<file path="src/rtl/exec_result_stage.sv">
// Execute-to-memory result stage: two-entry skid buffer carrying ALU results with Z/N
// computed at capture, plus the architectural NZCV register updated as results retire.
module exec_result_stage #(
    parameter int unsigned REGISTER_LENGTH = 64,
    parameter int unsigned RD_WIDTH        = 5
) (
    input  logic                       clk_i,
    input  logic                       reset_n_i,
    input  logic                       in_valid_i,
    output logic                       in_ready_o,
    input  logic [REGISTER_LENGTH-1:0] result_i,
    input  logic [RD_WIDTH-1:0]        rd_i,
    input  logic                       set_flags_i,
    input  logic                       carry_i,
    input  logic                       overflow_i,
    input  logic                       flush_i,
    output logic                       out_valid_o,
    input  logic                       out_ready_i,
    output logic [REGISTER_LENGTH-1:0] result_o,
    output logic [RD_WIDTH-1:0]        rd_o,
    output logic                       set_flags_o,
    output logic                       zero_o,
    output logic                       negative_o,
    output logic [3:0]                 nzcv_o
);

    typedef struct packed {
        logic [REGISTER_LENGTH-1:0] result;
        logic [RD_WIDTH-1:0]        rd;
        logic                       set_flags;
        logic                       z;
        logic                       n;
        logic                       c;
        logic                       v;
    } entry_t;

    entry_t     in_entry;
    entry_t     head, head_d;
    entry_t     skid, skid_d;
    logic       head_valid, head_valid_d;
    logic       skid_valid, skid_valid_d;
    logic [3:0] nzcv, nzcv_d;
    logic       in_xfer;
    logic       out_xfer;

    // C/V only carry meaning for flag-setting instructions; store zero otherwise.
    always_comb begin
        in_entry.result    = result_i;
        in_entry.rd        = rd_i;
        in_entry.set_flags = set_flags_i;
        in_entry.z         = (result_i == '0);
        in_entry.n         = result_i[REGISTER_LENGTH-1];
        in_entry.c         = set_flags_i & carry_i;
        in_entry.v         = set_flags_i & overflow_i;
    end

    // Ready depends only on registered state, never on out_ready_i.
    assign in_ready_o = ~skid_valid;
    assign in_xfer    = in_valid_i & in_ready_o;
    assign out_xfer   = head_valid & out_ready_i;

    always_comb begin
        head_d       = head;
        skid_d       = skid;
        head_valid_d = head_valid;
        skid_valid_d = skid_valid;
        nzcv_d       = nzcv;

        // A retiring entry updates flags even in a flush cycle: downstream has consumed it.
        if (out_xfer && head.set_flags) begin
            nzcv_d = {head.n, head.z, head.c, head.v};
        end

        if (flush_i) begin
            head_valid_d = 1'b0;
            skid_valid_d = 1'b0;
        end else if (out_xfer) begin
            if (skid_valid) begin
                head_d       = skid;
                skid_valid_d = 1'b0;
            end else if (in_xfer) begin
                head_d = in_entry;
            end else begin
                head_valid_d = 1'b0;
            end
        end else if (in_xfer) begin
            if (!head_valid) begin
                head_d       = in_entry;
                head_valid_d = 1'b1;
            end else begin
                skid_d       = in_entry;
                skid_valid_d = 1'b1;
            end
        end
    end

    always_ff @(posedge clk_i or negedge reset_n_i) begin
        if (!reset_n_i) begin
            head       <= '0;
            skid       <= '0;
            head_valid <= 1'b0;
            skid_valid <= 1'b0;
            nzcv       <= 4'b0000;
        end else begin
            head       <= head_d;
            skid       <= skid_d;
            head_valid <= head_valid_d;
            skid_valid <= skid_valid_d;
            nzcv       <= nzcv_d;
        end
    end

    assign out_valid_o = head_valid;
    assign result_o    = head.result;
    assign rd_o        = head.rd;
    assign set_flags_o = head.set_flags;
    assign zero_o      = head.z;
    assign negative_o  = head.n;
    assign nzcv_o      = nzcv;

endmodule

</file>
<file path="config.mk">
export PLATFORM = ihp-sg13g2
export DESIGN_NAME = exec_result_stage
export DESIGN_NICKNAME = d
export VERILOG_FILES = /design/src/rtl/exec_result_stage.sv
export SDC_FILE = /design/constraint.sdc
export NUM_CORES = 1
export LEC_CHECK = 0
export ABC_AREA = 0
export BUFFER_PORTS_ARGS = -buffer_cell sg13g2_buf_2
export CAP_MARGIN = 10
export CORE_ASPECT_RATIO = 2
export CORE_MARGIN = 20
export CORE_UTILIZATION = 60
export DETAILED_ROUTE_END_ITERATION = 16
export PLACE_DENSITY = 0.88
export SYNTH_ARGS = -nofsm -noshare
export SYNTH_HDL_FRONTEND = slang
export SYNTH_SLANG_ARGS = --single-unit
</file>
<file path="constraint.sdc">
create_clock -name clk_i -period 2.67 [get_ports clk_i]
set_input_delay 0.4005 -clock clk_i [delete_from_list [all_inputs] [get_ports clk_i]]
set_output_delay 0.4005 -clock clk_i [all_outputs]
set_load 0.02 [all_outputs]
</file>
==> flow_metrics.env, run 1 <==
export IMPL_syn_area_um2=13120
export IMPL_clockBufferDepth=3
export IMPL_fin_area_um2=15430
export IMPL_worst_ir_drop_vdd_mv=5.730
export IMPL_routed_wirelength_um=28670
export IMPL_setup_viol=0
export IMPL_fin_setup_tns_ns=0
export IMPL_synth_cell_types=21
export IMPL_syn_area_per_cell_um2=19.41
export IMPL_synth_xor_area_share_pct=0
export IMPL_worstHoldPathType="in2reg"
export IMPL_netlist_instances=676
export IMPL_worstPathRequired_ns=2.91
export IMPL_grt_setup_unrepaired="no"
export IMPL_num_vias=5659
export IMPL_final_nets=934
export IMPL_drive_gt1_share_pct=25.38
export IMPL_total_power_mw=7.377
export IMPL_dp_hpwl_um=21690
export IMPL_port_buffers=154
export IMPL_numCtsBuffers=49
export IMPL_die_w_um=144.6
export IMPL_synth_area_top_cells="dfrbpq_1 57%, mux2_1 11%, a21oi_1 9.4%"
export IMPL_antenna_cells=0
export IMPL_power_density_nw_per_um2=478.2
export IMPL_layout_min_cycle_time_ns=1.604
export IMPL_finalMaxSlewViolations=0
export IMPL_avgRoutedWirePerCell_um=33.22
export IMPL_area_growth_pct=17.56
export IMPL_synth_comb_area_leader="simple AND/OR/NAND/NOR gates"
export IMPL_final_common_cell="buf_2"
export IMPL_fmax_ghz=0.6234
export IMPL_post_cts_resized_instances=0
export IMPL_path_clk_slew_ns=0.03
export IMPL_tightest_slew_ns=0.6164
export IMPL_end_kind="flop"
export IMPL_die_area_um2=36020
export IMPL_seq_area_frac_synth_pct=56.75
export IMPL_leakage_nw=499.1
export IMPL_cts_setup_buffers=0
export IMPL_ys_warnings_count=1
export IMPL_first_pass_iters=5
export IMPL_synthMuxAreaShare_pct=10.51
export IMPL_drv_fanout=1
export IMPL_clock_skew_ns=0.007739
export IMPL_grt_antenna_before_repair=0
export IMPL_synth_top_area_share_pct=56.75
export IMPL_postRouteAntennaNets=0
export IMPL_yosysTopAreaCell="dfrbpq_1"
export IMPL_crit_arrival_ns=1.84
export IMPL_via_per_inst=6.557
export IMPL_cts_tree="built"
export IMPL_die_y_um=249.1
export IMPL_crit_fanout=8
export IMPL_drc=0
export IMPL_path_class="reg2reg"
export IMPL_rows=54
export IMPL_htree_levels=5
export IMPL_pre_cts_slack_ns=0.7456
export IMPL_dpl_cell_area_um2=13880
export IMPL_grt_pass1_wl_um=44000
export IMPL_cts_sinks=152
export IMPL_synth_simple_area_share_pct=11.70
export IMPL_root_buffer="buf_8"
export IMPL_violations="max-fanout violations"
export IMPL_status="complete, but fails checks"
export IMPL_io_pin_count=155
export IMPL_grt_ovfl_total=0
export IMPL_finalHoldViolations=0
export IMPL_syn_nets=753
export IMPL_start_util_pct=61.72
export IMPL_insertion_delay_ns=0.37
export IMPL_cap_violations=0
export IMPL_period_share_pct=60.08
export IMPL_ff2ff_setup_slack_ns=1.07
export IMPL_layout_common_cells="161 x buf_2, 152 x dfrbpq_1, 136 x a21oi_1"
export IMPL_synth_compound_area_share_pct=10.83
export IMPL_utilization_pct=72.56
export IMPL_slew_limit_headroom_pct=75.42
export IMPL_gp_congestion=0.5826
export IMPL_grt_pass1_vias=5945
export IMPL_core_area_um2=21260
export IMPL_grt_max_degree=17
export IMPL_start_kind="flop"
export IMPL_setup_ws_ns=1.066
export IMPL_grt_util_all_layers_pct=11.02
export IMPL_ctsHoldBuffers=0
export IMPL_first_iter_violations=353
export IMPL_taps=0
export IMPL_ys_seq_elements=152
[worst paths after layout]
check	cells past startpoint	from	to
worst max-delay path	7	skid_valid	result_o[8]
worst min-delay path	2	flush_i	out_valid_o
worst max register to register	7	skid_valid	result_o[8]
worst min register to register	2	skid[1]	skid[1]
max in group asynchronous	4	reset_n_i	result_o[13]
min in group asynchronous	1	reset_n_i	result_o[46]
[registers in the layout (all words and copies together) (netlist names)]
| register | cells |
|---|---|
| skid_valid | 1 |
| zero_o | 1 |
| rd_o | 5 |
| head | 2 |
| result_o | 63 |
| nzcv_o | 4 |
| set_flags_o | 1 |
| out_valid_o | 1 |
| negative_o | 1 |
| skid | 73 |
[stage by stage]
stage,std cells,hold slack (ns)
finish,863,0.1814
CTS,863,0.1637
global placement,806,0.2743
global route,863,0.1705
floorplan,676,0.2632
detailed placement,806,0.2843
[kinds of logic after synthesis]
kind of cell | Yosys count
flip-flops | 152
multiplexers | 76
AO/OA/AOI/OAI | 150
AND/OR/NAND/NOR | 181
buffers and inverters | 117
[Yosys cell counts]
| cell | n |
|---|---|
| a21oi_1 | 136 |
| a21o_1 | 1 |
| nand2_1 | 7 |
| buf_4 | 1 |
| mux2_1 | 76 |
| o21ai_1 | 2 |
| dfrbpq_1 | 152 |
| a22oi_1 | 1 |
| nor4_1 | 17 |
| a21oi_2 | 8 |
| buf_1 | 77 |
| or2_1 | 1 |
| inv_1 | 2 |
| nand4_1 | 5 |
| nand3_1 | 2 |
| and2_1 | 72 |
| buf_8 | 29 |
| and3_1 | 1 |
| buf_2 | 8 |
| a221oi_1 | 2 |
| nor2_1 | 76 |
[power by group]
part | internal [mW] | switching, mW
registers | 3.75 | 0.195
clock network | 1.78 | 0.785
logic | 0.395 | 0.469
total | 5.93 | 1.45
[layer usage]
| layer | vias up | routed length (µm) | track usage (%) |
|---|---|---|---|
| Metal5 | - | 71 | 0 |
| Metal4 | 6 | 1627 | 1.403 |
| Metal3 | 224 | 11830 | 15.32 |
| Metal2 | 2688 | 15140 | 29.44 |
| Metal1 | 2741 | - | - |
[final cells by class]
| cell class | count | area, µm² |
|---|---|---|
| clock buffer | 49 | 1504 |
| clock inverter | 8 | 43.55 |
| fill | 866 | 5835 |
| inverter | 2 | 10.89 |
| multi-input combinational | 407 | 4335 |
| sequential | 152 | 7446 |
| timing repair buffer | 245 | 2087 |
[worst max-delay path, cell delays in order (launching register included)]
cell and delay (ns):
dfrbpq_1 0.20, inv_1 0.10, a221oi_1 0.53, buf_8 0.21, buf_1 0.11, buf_1 0.17, nor2_1 0.07, a21oi_1 0.07
Note: power is estimated with default switching activity, not from simulation.
==> run 2, diff against run 1 <==
- CORE_UTILIZATION: 60 -> 50
- PLACE_DENSITY: 0.88 -> 0.78
- clock period: 2.67 -> 1.4 ns (I/O delays scaled with it)
==> run 2 against run 1 <==
Against the previous run:
- the flow still finishes with violations (max-fanout violations)
- highest routed layer unchanged
- cell count up 3.0%
- die area up 15%
- final area up 2.2%
- largest cell class unchanged
- setup slack worse by 1.0 ns
- critical path type unchanged
- total power up 91%
- sequential power up 90%
- clock power up 91%
- combinational power up 92%
==> flow_metrics.env, run 2 (same netlist as run 1, synthesis figures left out) <==
export IMPL_status="complete, but fails checks"
export IMPL_violations="max-fanout violations"
export IMPL_cts_sinks=152
export IMPL_start_kind="flop"
export IMPL_cts_tree="built"
export IMPL_pre_cts_slack_ns=-0.2342
export IMPL_grt_util_all_layers_pct=9.081
export IMPL_first_iter_violations=323
export IMPL_end_kind="flop"
export IMPL_grt_pass1_vias=5837
export IMPL_gp_congestion=0.5624
export IMPL_layout_min_cycle_time_ns=1.339
export IMPL_fmax_ghz=0.7466
export IMPL_largest_register="skid"
export IMPL_fillCellCount=1205
export IMPL_final_nets=960
export IMPL_insertion_delay_ns=0.36
export IMPL_slew_limit_headroom_pct=82.65
export IMPL_wl_metal2_um=15600
export IMPL_dp_hpwl_um=21880
export IMPL_path_class="reg2reg"
export IMPL_clock_skew_ns=0.004442
export IMPL_drive_gt1_share_pct=27.45
export IMPL_clockBufferDepth=3
export IMPL_layout_common_cells="175 x buf_2, 152 x dfrbpq_1, 136 x a21oi_1"
export IMPL_root_buffer="buf_8"
export IMPL_die_area_um2=41590
export IMPL_largest_register_ffs=73
export IMPL_numCtsBuffers=49
export IMPL_instances_no_fill=889
export IMPL_hold_path_depth=3
export IMPL_antenna_cells=0
export IMPL_rows=59
export IMPL_power_density_nw_per_um2=891.8
export IMPL_htree_levels=5
export IMPL_via_per_inst=6.271
export IMPL_final_common_cell="buf_2"
export IMPL_grt_pass1_wl_um=42170
export IMPL_finalHoldViolations=0
export IMPL_cap_violations=0
export IMPL_io_pin_count=155
export IMPL_crit_arrival_ns=1.57
export IMPL_utilization_pct=61.88
export IMPL_route_metal3_wl_um=11490
export IMPL_port_buffers=154
export IMPL_fin_area_um2=15770
export IMPL_avgRoutedWirePerCell_um=31.27
export IMPL_grt_ovfl_total=0
export IMPL_worst_ir_drop_vdd_mv=10.53
export IMPL_die_w_um=154.6
export IMPL_setup_viol=0
export IMPL_total_power_mw=14.06
export IMPL_die_y_um=269.1
export IMPL_period_share_pct=95.67
export IMPL_worstHoldPathType="in2reg"
export IMPL_grt_max_degree=17
export IMPL_grt_antenna_before_repair=0
export IMPL_wl_metal4_um=698
export IMPL_start_util_pct=51.50
export IMPL_drc=0
export IMPL_first_pass_iters=4
export IMPL_drv_fanout=1
export IMPL_path_clk_slew_ns=0.03
export IMPL_rr_worst_depth=7
export IMPL_num_vias=5575
export IMPL_routed_wirelength_um=27800
export IMPL_taps=0
export IMPL_placed_cells=830
export IMPL_crit_fanout=8
export IMPL_postRouteAntennaNets=0
export IMPL_finalMaxSlewViolations=0
export IMPL_tightest_slew_ns=0.4350
export IMPL_setup_ws_ns=0.06059
export IMPL_leakage_nw=746.0
export IMPL_area_growth_pct=20.15
export IMPL_dpl_cell_area_um2=14190
export IMPL_worstPathRequired_ns=1.63
export IMPL_core_area_um2=25480
## run 2: cell types whose count changed in the layout (fill, tap and decap cells not counted)
cell,before,now
buf_2,161,175
buf_4,0,7
buf_8,34,38
dlygate4sd3_1,0,1
## run 2: report_power, final
| part | switching [mW] | total [mW] | internal [mW] |
|---|---|---|---|
| Clock | 1.50 | 4.90 | 3.40 |
| Sequential | 0.349 | 7.50 | 7.15 |
| Combinational | 0.878 | 1.66 | 0.780 |
## run 2: area by class of cell
class | instances | area [µm²] | share of cell area [%]
Multi-Input combinational cell | 407 | 4335 | 27.49
Sequential cell | 152 | 7446 | 47.23
Inverter | 2 | 10.89 | 0.06905
Timing Repair Buffer | 271 | 2426 | 15.39
Clock buffer | 49 | 1504 | 9.541
Clock inverter | 8 | 43.55 | 0.2762
## run 2: per-layer routing
layer | up-vias | global-route usage [%] | part of all wire [%]
Metal1 | 2792 | - | -
Metal2 | 2639 | 24.59 | 56
Metal3 | 141 | 13.01 | 41
Metal4 | 3 | 0.05450 | 2.5
Metal5 | - | 0 | 0.054
## run 2: critical path: stages (launching register included)
cell	delay [ns]
dfrbpq_1	0.21
inv_1	0.11
a221oi_1	0.24
buf_4	0.20
buf_1	0.15
buf_1	0.16
nor2_1	0.06
a21oi_1	0.08
## run 2: path summary, 6_finish.rpt
check                      startpoint      endpoint  slack, ns
max                        skid_valid  result_o[31]       0.06
min                        overflow_i       skid[0]       0.05
max reg2reg                skid_valid  result_o[31]       0.06
min reg2reg                   skid[0]       skid[0]       0.29
max in group asynchronous   reset_n_i  result_o[28]       0.79
min in group asynchronous   reset_n_i  result_o[21]       0.13
## run 2: metrics by stage
step	hold slack [ns]	setup TNS [ns]
2_1_floorplan	0.2632	0
4_1_cts	0.02218	0
6_report	0.04956	0
3_3_place_gp	0.2753	-0.3939
3_5_place_dp	0.2815	-0.4642
5_1_grt	0.02425	-0.09249
## run 2: timing repair
action                                 4_1_cts  5_1_grt
setup endpoints to repair                    0        5
endpoints found under the hold margin        2        0
gates resized for setup                      0        1
hold buffers                                 1        0
setup buffers                                0        1
==> run 3, diff against run 2 <==
==> constraint.sdc (replaced) <==
create_clock -name clk_i -period 1.4 [get_ports clk_i]
set_input_delay 0.28 -clock clk_i [delete_from_list [all_inputs] [get_ports clk_i]]
set_output_delay 0.28 -clock clk_i [all_outputs]
set_load 0.02 [all_outputs]
==> run 3 against run 2 <==
Against the previous run:
- the run still ends with max-fanout violations unresolved
- sequential share of layout area down 0.081 points
- cell count fell by 0.67%
- fmax increased by 5.9%
- combinational power about the same
- clock-buffer cell count is the same
- final area grew 0.17%
- setup slack better by 0.075 ns
- register-to-register slack improved by 0.07 ns
- clock power hardly changed
- global-route usage hardly changed
- utilization is 0.11 points higher
- sequential power is essentially flat
==> flow_metrics.env, run 3 (same netlist as run 1, synthesis figures left out) <==
export IMPL_worst_ir_drop_vdd_mv=10.96
export IMPL_grt_antenna_before_repair=0
export IMPL_rows=59
export IMPL_clkPwrFrac_pct=35.0
export IMPL_crit_arrival_ns=1.51
export IMPL_via_per_inst=6.253
export IMPL_status="complete, but fails checks"
export IMPL_final_nets=954
export IMPL_ctsHoldBuffers=0
export IMPL_leakage_nw=740.1
export IMPL_grt_pass1_wl_um=42060
export IMPL_grt_ovfl_total=0
export IMPL_die_y_um=269.1
export IMPL_worstPathRequired_ns=1.64
export IMPL_layout_common_cells="173 x buf_2, 152 x dfrbpq_1, 136 x a21oi_1"
export IMPL_clockBufferDepth=3
export IMPL_post_cts_resized_instances=0
export IMPL_cts_tree="built"
export IMPL_p_int_mw=11.35
export IMPL_avgRoutedWirePerCell_um=31.22
export IMPL_core_area_um2=25480
export IMPL_grt_pass1_vias=5738
export IMPL_htree_levels=5
export IMPL_placed_cells=826
export IMPL_wl_metal4_um=591
export IMPL_first_pass_iters=4
export IMPL_layout_min_cycle_time_ns=1.265
export IMPL_num_vias=5521
export IMPL_grt_max_degree=17
export IMPL_finalHoldViolations=0
export IMPL_p_sw_share_pct=19.52
export IMPL_first_iter_violations=352
export IMPL_grt_setup_unrepaired="no"
export IMPL_start_kind="flop"
export IMPL_io_pin_count=155
export IMPL_tightest_slew_ns=0.4145
export IMPL_antenna_cells=0
export IMPL_drv_fanout=1
export IMPL_cts_sinks=152
export IMPL_fmax_ghz=0.7907
export IMPL_path_clk_slew_ns=0.03
export IMPL_setup_viol=0
export IMPL_gp_congestion=0.5588
export IMPL_largest_register="skid"
export IMPL_port_buffers=154
export IMPL_p_comb_share_pct=11.8
export IMPL_die_w_um=154.6
export IMPL_end_kind="flop"
export IMPL_p_sw_mw=2.753
export IMPL_crit_fanout=8
export IMPL_postRouteAntennaNets=0
export IMPL_grt_util_all_layers_pct=9.047
export IMPL_violations="max-fanout violations"
export IMPL_dp_hpwl_um=21630
export IMPL_die_area_um2=41590
export IMPL_cap_violations=0
export IMPL_power_frac_seq_pct=53.2
export IMPL_drive_gt1_share_pct=27.86
export IMPL_wl_metal2_um=15470
export IMPL_instances_no_fill=883
export IMPL_numCtsBuffers=49
export IMPL_utilization_pct=61.99
export IMPL_area_growth_pct=20.35
export IMPL_path_class="reg2reg"
export IMPL_routed_wirelength_um=27570
export IMPL_period_share_pct=90.34
export IMPL_slew_limit_headroom_pct=83.47
export IMPL_power_density_nw_per_um2=892.8
export IMPL_root_buffer="buf_8"
export IMPL_route_metal3_wl_um=11510
export IMPL_final_common_cell="buf_2"
export IMPL_worstHoldPathType="in2reg"
export IMPL_start_util_pct=51.50
export IMPL_cts_setup_buffers=0
export IMPL_taps=0
export IMPL_clock_skew_ns=0.004875
export IMPL_finalMaxSlewViolations=0
export IMPL_insertion_delay_ns=0.37
export IMPL_largest_register_ffs=73
export IMPL_drc=0
run 3: layout make-up:
type                    count  area [µm²]
inverters                   2       10.89
fillers                  1221        9685
clock inverters             8       43.55
repair buffers            265        2453
flip-flops and latches    152        7446
multi-input cells         407        4335
clock buffers              49        1504
run 3: worst max-delay path: stages, from the launching register on:
cell and delay, ns:
dfrbpq_1 0.21, inv_1 0.11, a221oi_1 0.26, buf_4 0.22, buf_2 0.12, buf_1 0.14
a21oi_2 0.08
run 3: final timing paths:
kind	slack, ns	depth (start not counted)	startpoint	endpoint
min in group asynchronous	0.29	2	reset_n_i	skid[5]
worst max register to register	0.14	6	skid_valid	result_o[26]
worst max-delay path	0.14	6	skid_valid	result_o[26]
worst min register to register	0.29	2	skid[0]	skid[0]
worst min-delay path	0.06	2	flush_i	out_valid_o
max in group asynchronous	0.72	3	reset_n_i	skid[29]
run 3: per-stage QoR:
stage | setup TNS [ns] | hold slack (ns) | setup WS (ns) | power (mW) | cell area, µm²
floorplan | 0 | 0.2632 | 0.2633 | 8.555 | 13120
global placement | -0.4080 | 0.2734 | -0.2066 | 9.127 | 14240
detailed placement | -0.3670 | 0.2864 | -0.1837 | 9.219 | 14240
CTS | 0 | 0.04159 | 0.1324 | 14.16 | 15790
global route | 0 | 0.02717 | 0.02379 | 14.56 | 15790
finish | 0 | 0.05608 | 0.1353 | 14.10 | 15790
run 3: power by group through the flow:
stage	clock [mW]	sequential, mW	combinational (mW)
after CTS	4.96	7.51	1.69
after global routing	5.17	7.58	1.82
after detailed placement	0	7.54	1.67
final	4.93	7.50	1.67
after floorplan	0	7.44	1.12
after global placement	0	7.50	1.62
run 3: metal layers:
layer | part of all wire, % | vias up | track usage (%)
Metal1 | - | 2776 | -
Metal2 | 56 | 2622 | 24.81
Metal3 | 42 | 123 | 12.75
Metal4 | 2.1 | 0 | 0.01090
Metal5 | 0 | - | 0
